## src/rtl/csk_wide_add_seq_pkg.sv

```systemverilog
// Shared types and constants for the multi-word carry-skip add sequencer.
// Holds the word width, FSM encoding, requester id type and the arbiter grant rule.
package csk_wide_add_seq_pkg;

    localparam int unsigned WORD_W = 16;
    localparam int unsigned CSK_BLK = 4;

    typedef enum logic [1:0] {
        StIdle,
        StRun,
        StDone
    } state_e;

    typedef logic req_id_t;

    // Bit 0 grants requester 0, bit 1 grants requester 1; rr breaks ties.
    function automatic logic [1:0] arb_grant(input logic v0, input logic v1, input req_id_t rr);
        if (v0 && v1) begin
            return rr ? 2'b10 : 2'b01;
        end
        return {v1, v0};
    endfunction

endpackage

```

## src/rtl/csk_wide_add_seq_csk16.sv

```systemverilog
// 16-bit carry-skip adder: four 4-bit ripple blocks, each with a propagate-driven skip mux.
// Output bit 16 is the carry-out.
module csk_wide_add_seq_csk16
    import csk_wide_add_seq_pkg::*;
(
    input  logic [WORD_W-1:0] i_a,
    input  logic [WORD_W-1:0] i_b,
    input  logic              i_c,
    output logic [WORD_W:0]   o_s
);

    logic [WORD_W-1:0] w_sum;
    logic              w_cblk;
    logic              w_rc;
    logic              w_p;
    logic              w_x;

    always_comb begin
        w_sum  = '0;
        w_cblk = i_c;
        w_rc   = 1'b0;
        w_p    = 1'b0;
        w_x    = 1'b0;
        for (int blk = 0; blk < int'(WORD_W / CSK_BLK); blk++) begin
            w_rc = w_cblk;
            w_p  = 1'b1;
            for (int bt = 0; bt < int'(CSK_BLK); bt++) begin
                w_x                      = i_a[blk*CSK_BLK+bt] ^ i_b[blk*CSK_BLK+bt];
                w_sum[blk*CSK_BLK+bt]    = w_x ^ w_rc;
                w_rc                     = (i_a[blk*CSK_BLK+bt] & i_b[blk*CSK_BLK+bt]) | (w_rc & w_x);
                w_p                      = w_p & w_x;
            end
            // A fully-propagating block forwards its carry-in past the ripple chain.
            w_cblk = w_p ? w_cblk : w_rc;
        end
        o_s = {w_cblk, w_sum};
    end

endmodule

```

## src/rtl/csk_wide_add_seq.sv

```systemverilog
// Two-requester wide-operand adder: round-robin accept, then one 16-bit word per cycle
// through a shared carry-skip adder with the carry chained through a register.
module csk_wide_add_seq
    import csk_wide_add_seq_pkg::*;
#(
    parameter int unsigned NWORDS = 4
) (
    input  logic                       i_clk,
    input  logic                       i_rst_n,
    input  logic                       i_req0_valid,
    output logic                       o_req0_ready,
    input  logic [WORD_W*NWORDS-1:0]   i_req0_a,
    input  logic [WORD_W*NWORDS-1:0]   i_req0_b,
    input  logic                       i_req0_c,
    input  logic                       i_req1_valid,
    output logic                       o_req1_ready,
    input  logic [WORD_W*NWORDS-1:0]   i_req1_a,
    input  logic [WORD_W*NWORDS-1:0]   i_req1_b,
    input  logic                       i_req1_c,
    output logic                       o_rsp_valid,
    input  logic                       i_rsp_ready,
    output logic                       o_rsp_id,
    output logic [WORD_W*NWORDS:0]     o_rsp_s
);

    localparam int unsigned W = WORD_W * NWORDS;
    localparam int unsigned KW = (NWORDS > 1) ? $clog2(NWORDS) : 1;
    localparam logic [KW-1:0] K_LAST = KW'(NWORDS - 1);

    state_e          r_state;
    req_id_t         r_rr;
    req_id_t         r_id;
    logic [KW-1:0]   r_k;
    logic            r_cr;
    logic [W-1:0]    r_a;
    logic [W-1:0]    r_b;
    logic [W:0]      r_sum;

    logic [1:0]        w_grant;
    logic              w_idle;
    logic [WORD_W-1:0] w_a_word;
    logic [WORD_W-1:0] w_b_word;
    logic [WORD_W:0]   w_add;

    assign w_grant = arb_grant(i_req0_valid, i_req1_valid, r_rr);
    assign w_idle  = (r_state == StIdle);

    // Gated by the reset pin so no ready escapes while reset is held.
    assign o_req0_ready = i_rst_n & w_idle & w_grant[0];
    assign o_req1_ready = i_rst_n & w_idle & w_grant[1];

    assign o_rsp_valid = (r_state == StDone);
    assign o_rsp_id    = r_id;
    assign o_rsp_s     = r_sum;

    always_comb begin
        w_a_word = '0;
        w_b_word = '0;
        for (int i = 0; i < int'(NWORDS); i++) begin
            if (r_k == i[KW-1:0]) begin
                w_a_word = r_a[i*WORD_W +: WORD_W];
                w_b_word = r_b[i*WORD_W +: WORD_W];
            end
        end
    end

    csk_wide_add_seq_csk16 u_csk16 (
        .i_a (w_a_word),
        .i_b (w_b_word),
        .i_c (r_cr),
        .o_s (w_add)
    );

    always_ff @(posedge i_clk or negedge i_rst_n) begin
        if (!i_rst_n) begin
            r_state <= StIdle;
            r_rr    <= 1'b0;
            r_id    <= 1'b0;
            r_k     <= '0;
            r_cr    <= 1'b0;
            r_a     <= '0;
            r_b     <= '0;
            r_sum   <= '0;
        end else begin
            unique case (r_state)
                StIdle: begin
                    if (|w_grant) begin
                        r_id    <= w_grant[1];
                        r_a     <= w_grant[1] ? i_req1_a : i_req0_a;
                        r_b     <= w_grant[1] ? i_req1_b : i_req0_b;
                        r_cr    <= w_grant[1] ? i_req1_c : i_req0_c;
                        r_k     <= '0;
                        r_rr    <= ~w_grant[1];
                        r_state <= StRun;
                    end
                end
                StRun: begin
                    for (int i = 0; i < int'(NWORDS); i++) begin
                        if (r_k == i[KW-1:0]) begin
                            r_sum[i*WORD_W +: WORD_W] <= w_add[WORD_W-1:0];
                        end
                    end
                    r_cr <= w_add[WORD_W];
                    if (r_k == K_LAST) begin
                        r_sum[W] <= w_add[WORD_W];
                        r_k      <= '0;
                        r_state  <= StDone;
                    end else begin
                        r_k <= r_k + 1'b1;
                    end
                end
                StDone: begin
                    if (i_rsp_ready) begin
                        r_state <= StIdle;
                    end
                end
                default: r_state <= StIdle;
            endcase
        end
    end

endmodule
```

## config.mk

```make
export PLATFORM = ihp-sg13g2
export DESIGN_NAME = csk_wide_add_seq
export DESIGN_NICKNAME = d
export VERILOG_FILES = /design/src/rtl/csk_wide_add_seq_pkg.sv /design/src/rtl/csk_wide_add_seq_csk16.sv /design/src/rtl/csk_wide_add_seq.sv
export SDC_FILE = /design/constraint.sdc
export NUM_CORES = 1
export LEC_CHECK = 0
export ABC_AREA = 1
export BUFFER_PORTS_ARGS = -buffer_cell sg13g2_buf_2
export CAP_MARGIN = 0
export CORE_MARGIN = 20
export CORE_UTILIZATION = 50
export CTS_CLUSTER_DIAMETER = 50
export DETAILED_ROUTE_END_ITERATION = 16
export GPL_TIMING_DRIVEN = 0
export PLACE_DENSITY = 0.84
export SLEW_MARGIN = 20
export SYNTH_ARGS = -nofsm -noshare
export SYNTH_HDL_FRONTEND = slang
export SYNTH_SLANG_ARGS = --single-unit
```

## constraint.sdc

```tcl
create_clock -name i_clk -period 3.45 [get_ports i_clk]
set_input_delay 0.1725 -clock i_clk [delete_from_list [all_inputs] [get_ports i_clk]]
set_output_delay 0.1725 -clock i_clk [all_outputs]
set_load 0.1 [all_outputs]
```

Word-level counts from Yosys, hierarchy flattened
Cells that the tools add are included.

storage, ports and cells
  register bits = 200
  output and inout bits = 69

cells by class
  add/subtract/negate cells = 1
  eq/ne operators = 8
  muxes and demuxes = 28
  bitwise operators = 96
  reductions and logical operators = 12

operators with widths
  cell                                                                    number
  16-bit 2-to-1 mux                                                       8
  64-bit 2-to-1 mux                                                       2
  1-bit AND                                                               47
  1-bit XOR                                                               32
  2-bit 2-to-1 mux                                                        8
  1-bit bitwise OR                                                        16
  2-bit AND reduction                                                     6
  1-bit 2-to-1 mux                                                        7
  2-bit equality test (second input constant)                             3
  2-bit one-hot mux with 3 select lines                                   1
  2-bit by 1-bit equality test with 1-bit output (second input constant)  2
  2-bit logical NOT                                                       2
  2-bit by 1-bit != test with 1-bit output (second input constant)        2
  2-bit one-hot mux with 2 select lines                                   1
  3-bit AND reduction                                                     1
  2-bit by 1-bit adder with 2-bit output (second input constant)          1
  2-bit != test (second input constant)                                   1
  1-bit one-hot mux with 2 select lines                                   1
  2-bit nonzero test                                                      1
  2-bit OR reduction                                                      1
  1-bit logical AND                                                       1
  1-bit NOT                                                               1

Logic depth before layout (Yosys ltp)
Gate-level depths: netlist (run 1).

  depth in word-level cells = 43
  mapped depth = 40
  depth with buffers taken out = 39

Hierarchy
A second synthesis (run 1) with hierarchy kept.

second synthesis, totals
  cells, all modules = 1159
  area, all modules = 18493.6 um2

modules (own cells, without submodules)
  module                  instances  cells an instance  area an instance (um2)  sequential area each (um2)
  csk_wide_add_seq        1          1074               17546.5                 9797.8
  csk_wide_add_seq_csk16  1          85                 947.1                   0.0

Worst setup path after synthesis (run 1)
No wires, ideal clock.

  kind = flip-flop to flip-flop
  start point = register r_k[0]
  end point = register r_sum[64] (netlist: o_rsp_s[64])
  library setup time = 0.120 ns
  arrival time = 2.115 ns
  data required time = 3.330 ns
  setup slack = 1.214 ns
  cell stages (with the launch flop) = 40
  path buffers = 1
  clock period less this slack = 2.236 ns
  cell sequence = dfrbpq_1 buf_8 nor2_2 nand2_2 o21ai_1 inv_1 nand2_1 nand2_2 nand2_2 o21ai_1 nand2_1 nand2_2 nand2_2 nand2_2 nand2_2 nand2_2 nand2_2 nand2_2 (+4 left out) nand2_2 nand2_2 nand2_2 nand2_2 nand2_2 nand2_2 nand2_2 nand2_2 nand2_2 nand2_2 nand2_2 nand2_2 nand2_2 nand2_1 nand2_2 nand2_2 nand2_1 nand2_1

on the way
  longest elaborated chain between the ends = 42
  elaborated cells on any way between the ends = 93
  those cells by class = eq/ne (3); mux (12); bitwise (76); reduce/logical (2)

RTL lines
  what                            line                          source
  start: declaration              csk_wide_add_seq.sv:33        logic [KW-1:0] r_k;
  start signal: assignment        csk_wide_add_seq.sv:109       r_k <= r_k + 1'b1;
  2-bit logical NOT               csk_wide_add_seq.sv:60        if (r_k == i[KW-1:0]) begin
  16-bit 2-to-1 mux (4 in a row)  csk_wide_add_seq.sv:60
  1-bit XOR                       csk_wide_add_seq_csk16.sv:28  w_x = i_a[blk*CSK_BLK+bt] ^ i_b[blk*CSK_BLK+bt];
  1-bit AND                       csk_wide_add_seq_csk16.sv:30  w_rc = (i_a[blk*CSK_BLK+bt] & i_b[blk*CSK_BLK+bt]) | (w_rc & w_x);
  1-bit bitwise OR                csk_wide_add_seq_csk16.sv:30
  1-bit AND                       csk_wide_add_seq_csk16.sv:30
  1-bit bitwise OR                csk_wide_add_seq_csk16.sv:30
  1-bit AND                       csk_wide_add_seq_csk16.sv:30
  (+23 left out)                  n/a
  1-bit bitwise OR                csk_wide_add_seq_csk16.sv:30
  1-bit AND                       csk_wide_add_seq_csk16.sv:30
  1-bit bitwise OR                csk_wide_add_seq_csk16.sv:30
  1-bit AND                       csk_wide_add_seq_csk16.sv:30
  1-bit bitwise OR                csk_wide_add_seq_csk16.sv:30
  1-bit AND                       csk_wide_add_seq_csk16.sv:30
  1-bit bitwise OR                csk_wide_add_seq_csk16.sv:30
  1-bit 2-to-1 mux                csk_wide_add_seq_csk16.sv:34  w_cblk = w_p ? w_cblk : w_rc;
  end signal: indexed assignment  csk_wide_add_seq.sv:100       r_sum[i*WORD_W +: WORD_W] <= w_add[WORD_W-1:0];
  end signal: indexed assignment  csk_wide_add_seq.sv:105       r_sum[W] <= w_add[WORD_W];
  end: declaration                csk_wide_add_seq.sv:37        logic [W:0] r_sum;

Parallel ways exist; a longest one is shown, timed or not.
A chain may end at the register's enable or synchronous reset.

Final worst setup path (run 1)
  start point = register r_k[0]
  end point = register r_cr

on the way
  longest elaborated chain between the ends = 43
  elaborated cells on any way between the ends = 93
  those cells by class = eq/ne (3); mux (13); bitwise (76); reduce/logical (1)

RTL lines
  what                                     line                          source
  2-bit logical NOT                        csk_wide_add_seq.sv:60
  16-bit 2-to-1 mux (4 in a row)           csk_wide_add_seq.sv:60
  1-bit XOR                                csk_wide_add_seq_csk16.sv:28
  1-bit AND                                csk_wide_add_seq_csk16.sv:30
  1-bit bitwise OR                         csk_wide_add_seq_csk16.sv:30
  1-bit AND                                csk_wide_add_seq_csk16.sv:30
  1-bit bitwise OR                         csk_wide_add_seq_csk16.sv:30
  1-bit AND                                csk_wide_add_seq_csk16.sv:30
  (+24 left out)                           n/a
  1-bit AND                                csk_wide_add_seq_csk16.sv:30
  1-bit bitwise OR                         csk_wide_add_seq_csk16.sv:30
  1-bit AND                                csk_wide_add_seq_csk16.sv:30
  1-bit bitwise OR                         csk_wide_add_seq_csk16.sv:30
  1-bit AND                                csk_wide_add_seq_csk16.sv:30
  1-bit bitwise OR                         csk_wide_add_seq_csk16.sv:30
  1-bit 2-to-1 mux *                       csk_wide_add_seq_csk16.sv:34
  1-bit one-hot mux with 2 select lines *  csk_wide_add_seq.sv:85        unique case (r_state)
  end signal: assignment                   csk_wide_add_seq.sv:91        r_cr <= w_grant[1] ? i_req1_c : i_req0_c;
  end signal: assignment                   csk_wide_add_seq.sv:103       r_cr <= w_add[WORD_W];
  end: declaration                         csk_wide_add_seq.sv:34        logic r_cr;

Mark *: on every way between the ends. The rest lies on a longest branch, timed or not.

==> flow_summary.ini, run 1 <==
[die]
initial_utilization_pct = 51.1
placementRows = 49
well_tap_count = 0
die_height_um = 229
ios = 332
die_x_um = 229
core_um2 = 34900
die-area_um2 = 52400

[min_path]
worstHoldPathType = primary input to flop

[clock_network]
htree_levels = 5
cts_root_buf = buf_8
clock_latency_ps = 380
numCtsBuffers = 49
clk_pin_slew_ps = 30
cts_tree = built
clock-sinks = 200
cts_max_path_buffers = 3

[setup_path]
slowest_stage = buf_1
endpoint_kind = flop
crit_path_max_incr_delay_ps = 260
critPathLaunchType = flop
crit_arrival_ps = 3620
crit_type = flop to flop
worst_ep_required_time_ps = 3710
critPathMostFrequentCell = nand2_2
crit_fanout = 8

[pwr]
power_density_nw_per_um2 = 526
ir_drop_uv = 16800
power_leakage_nw = 789

[yosys]
yosys-top-cells-count = 474 x nand2_1, 200 x dfrbpq_1, 156 x nand3_1
ys_seq_area_share_pct = 54.9
synth_compound_area_share_pct = 6.43
synth_top_area_share_pct = 54.9
synth_comb_area_leader = simple AND/OR/NAND/NOR gates
synth.avg_cell_area_um2 = 15.1
yosys.area_share.simple_pct = 32.5
syn_nets = 1442
ys.flop_type = dfrbpq_1
syn_area_um2 = 17800
synth_seq_cells = 200
yosys_warnings = 1
synth_area_leader_cell = dfrbpq_1
synth_xor_xnor_area_share_pct = 2.36
synthCells = 1179
yosysMostFrequentCell = nand2_1
synth_area_leaders = dfrbpq_1 55%, nand2_1 19%, nand3_1 7.9%, a21oi_1 3.2%, nor2_1 3.0%
yosysUniqueCellTypes = 23
synth.area.mux_share_pct = 0.102

[routing]
viasPerCell = 6.83
routed_wl_um = 74300
wl_metal2_um = 31000
vias = 13070
drt_iter0_drc = 1566
drc_errors = 0
metal3WireLength_um = 29200
route.metal4.wl_um = 13800
firstDrtPassIters = 5
wire_per_inst_um = 38.8
ant_nets = 0

[place]
dp.cells = 1611
io_buffers = 331
routabilityCongestion = 0.614
place_area_um2 = 21600
pre_cts_slack_ps = 366
dp_hpwl_um = 45300

[job]
cap_violations = 0

[sta]
hold_slack_ps = 20.9
worst_pin_slew_ps = 400
hold_viol = 0
setup_ws_ps = 80.9
relSlewSlack_pct = 84.1
period_share_pct = 97.7
drv_fanout = 1
setup_viol = 0
slew_violations = 0
max_freq_mhz = 297
finClkSkew_ps = 11.3
layout_min_cycle_time_ps = 3370

[final_layout]
multi_input_area_um2 = 7390
layoutNonFillerInstCount = 1914
syn_to_final_growth_pct = 52.0
fin_nets = 2171
diodes = 0
fillers = 1201
drive_gt1_share_pct = 22.1
post-route-util_pct = 77.6
final_area_um2 = 27100
regArea_um2 = 9800

[grt]
grt_pass1_wl_um = 99600
grt_max_degree = 17
antenna_found_initial = 0
grt_pass1_vias = 12256
overflow = 0
grt_usage_pct = 17.3

[status]
violations = fanout limit
outcome = finished, violations left
## placed cells by master (no fill, tap or decap)
cell type	count
a21o_1	2
a21oi_1	63
a21oi_2	1
a22oi_1	41
and2_1	1
buf_1	166
buf_16	16
buf_2	335
buf_8	35
dfrbpq_1	200
dlygate4sd3_1	244
inv_1	27
inv_2	1
inv_4	1
mux2_1	1
nand2_1	474
nand2_2	32
nand2b_1	1
nand3_1	156
nor2_1	74
nor2_2	2
nor2b_1	2
o21ai_1	10
xnor2_1	15
xor2_1	14
## layer usage
metal / share of wire (%) / global-route usage [%] / up-vias
Metal4: 19 / 4.75 / 54
Metal5: 0.36 / 0 / -
Metal3: 39 / 24.6 / 1479
Metal1: - / - / 5481
Metal2: 42 / 42.4 / 6056
## path summary, 6_finish.rpt
kind                       slack, ps  cells after the start    startpoint           to
min in group asynchronous        150                      2       i_rst_n  o_rsp_s[46]
setup reg to reg                  80                     30        r_k[0]         r_cr
setup / recovery                  80                     30        r_k[0]         r_cr
hold reg to reg                  290                      2   o_rsp_s[64]  o_rsp_s[64]
hold / removal                    20                      3  i_req1_b[34]      r_b[34]
max in group asynchronous       2490                      5       i_rst_n      r_b[43]
## cells by family (layout without fill, tap and decap cells)
family	Yosys count	count (layout)
and+or+nand+nor	742	742
DFF	200	200
AOI/OAI and AO/OA	117	117
buffers and inverters	90	825
xor gates and xnor gates	29	29
muxes	1	1
## critical path, delay by kind of cell (launching register included)
kind          cells  cell delay, ps
xor+xnor          1             240
flops             1             180
buf+inv           6            1080
simple gates     23            1710
## power by group
group          switching (mW)  internal, mW
registers               0.524          4.73
clock network           0.791          1.39
logic                    4.42          2.40
## sequential cells by signal (all words and copies together) (netlist names)
signal / count
o_rsp_s: 65
r_a: 64
r_b: 64
r_k: 2
r_state: 2
o_rsp_id: 1
r_cr: 1
r_rr: 1
## final cells by class
cell class / instances / share of cell area, %
clock buffer: 49 / 5.54
timing repair buffer: 678 / 28.5
inverter: 21 / 0.448
sequential: 200 / 36.1
clock inverter: 8 / 0.161
buffer: 69 / 1.98
multi-input combinational: 889 / 27.2
## repair_timing
action | 4_1_cts | 5_1_grt
hold buffers | 242 | 2
setup buffers | 0 | 1
setup endpoints to repair | 0 | 10
endpoints found under the hold margin | 126 | 2
gates resized for setup | 0 | 1
## through the flow
step	TNS (ps)	power, mW
finish	0	14.3
global placement	0	10.1
floorplan	0	8.65
global route	-43.9	14.7
CTS	0	13.6
detailed placement	0	10.4
No activity file was read; power rests on OpenSTA's default activity.
==> run 2, diff against run 1 <==
- RECOVER_POWER: not set -> 50
- SKIP_CTS_REPAIR_TIMING: not set -> 1
==> flow_summary.ini, run 2 (synthesis gave the netlist of run 1 again) <==
[final_layout]
fillers = 1300
multi_input_area_um2 = 7390
fin_nets = 2141
final_common_cell = nand2_1
regArea_um2 = 9800
layout_common_cells = 474 x nand2_1, 299 x buf_2, 215 x dlygate4sd3_1
drive_gt1_share_pct = 20.5
largest_register_ffs = 65
syn_to_final_growth_pct = 49.0
diodes = 0

[grt]
grt_usage_pct = 13.7
antenna_found_initial = 0
use_metal3_pct = 22.2
grt_max_degree = 17
grt_busiest_layer = Metal2
grt_pass1_vias = 10330
overflow = 0
grt_use_metal4_pct = 1.57
grt_pass1_wl_um = 79000
grt_util_metal2_pct = 32.4

[pwr]
power_density_nw_per_um2 = 514
ir_drop_uv = 13700
power_leakage_nw = 799

[sta]
relSlewSlack_pct = 82.1
worst_pin_slew_ps = 449
max_freq_mhz = 307
setup_viol = 0
hold_slack_ps = -6.78
drv_fanout = 1
period_share_pct = 94.5
hold_viol = 2
final.setup.tns_ps = 0
slew_violations = 0
finClkSkew_ps = 6.70
layout_min_cycle_time_ps = 3260

[clock_network]
cts_max_path_buffers = 3
clock_latency_ps = 380
clock-sinks = 200
numCtsBuffers = 49
clk_pin_slew_ps = 30
cts_tree = built
cts_root_buf = buf_8
htree_levels = 5

[die]
well_tap_count = 0
initial_utilization_pct = 51.1
ios = 332
die_height_um = 229
core_um2 = 34900
placementRows = 49
die_x_um = 229
die-area_um2 = 52400

[routing]
wire_per_inst_um = 35.9
drt_iter0_drc = 1121
firstDrtPassIters = 5
ant_nets = 0
vias = 12208
viasPerCell = 6.48
routed_wl_um = 67600
drc_errors = 0

[status]
outcome = finished, violations left
violations = hold timing, fanout limit

[min_path]
worstHoldPathType = primary input to flop

[place]
dp_hpwl_um = 45300
io_buffers = 331
routabilityCongestion = 0.614

[setup_path]
worst_ep_required_time_ps = 3700
slowest_stage = xor2_1
crit_type = flop to flop
critPathMostFrequentCell = nand2_2
critPathLaunchType = flop
crit_arrival_ps = 3520
endpoint_kind = flop
crit_fanout = 8
crit_path_max_incr_delay_ps = 250

[job]
cap_violations = 0
[run 2: changes by cell type in the layout (fill, tap and decap cells not counted), sizes merged]
cell,before,now
buf,552,551
dlygate4sd3,244,215
[run 2: worst max-delay path, delay by kind of cell (launching register included)]
family / cells / cell delay, ps
DFF: 1 / 180
buffers and inverters: 6 / 1040
xor gates and xnor gates: 1 / 250
and+or+nand+nor: 23 / 1660
[run 2: path summary, 6_finish.rpt]
path	to	slack (ps)	depth (start not counted)	from
hold / removal	r_a[39]	-7	3	i_req0_a[39]
min in group asynchronous	o_rsp_s[46]	220	2	i_rst_n
setup reg to reg	r_cr	190	30	r_k[0]
max in group asynchronous	r_b[59]	2440	5	i_rst_n
setup / recovery	r_cr	190	30	r_k[0]
hold reg to reg	o_rsp_s[64]	290	2	o_rsp_s[64]
[run 2: power breakdown]
| part | total [mW] | switching, mW | internal, mW |
|---|---|---|---|
| sequential | 5.23 | 0.493 | 4.73 |
| clock | 2.14 | 0.750 | 1.38 |
| combinational | 6.31 | 4.16 | 2.15 |
[run 2: cell type report]
type | count | share of cell area [%]
Sequential cell | 200 | 36.9
Clock inverter | 8 | 0.164
Inverter | 21 | 0.457
Timing Repair Buffer | 648 | 27.1
Multi-Input combinational cell | 889 | 27.8
Buffer | 69 | 2.02
Clock buffer | 49 | 5.66
[run 2: per-stage QoR]
step	setup slack [ps]	area, um2	instances	power, mW	utilization (%)
after floorplan	1210	17800	1179	8.65	-
after global placement	429	20800	1510	10.1	59.7
after detailed placement	366	21600	1611	10.4	61.8
after CTS	347	23100	1668	12.5	66.2
after global routing	-6.98	26600	1884	14.2	76.1
final	188	26600	1884	13.7	76.1
[run 2: layer usage]
metal	vias up	routed length, um
Metal3	1069	27700
Metal5	-	72
Metal2	5702	30200
Metal1	5417	-
Metal4	20	9540
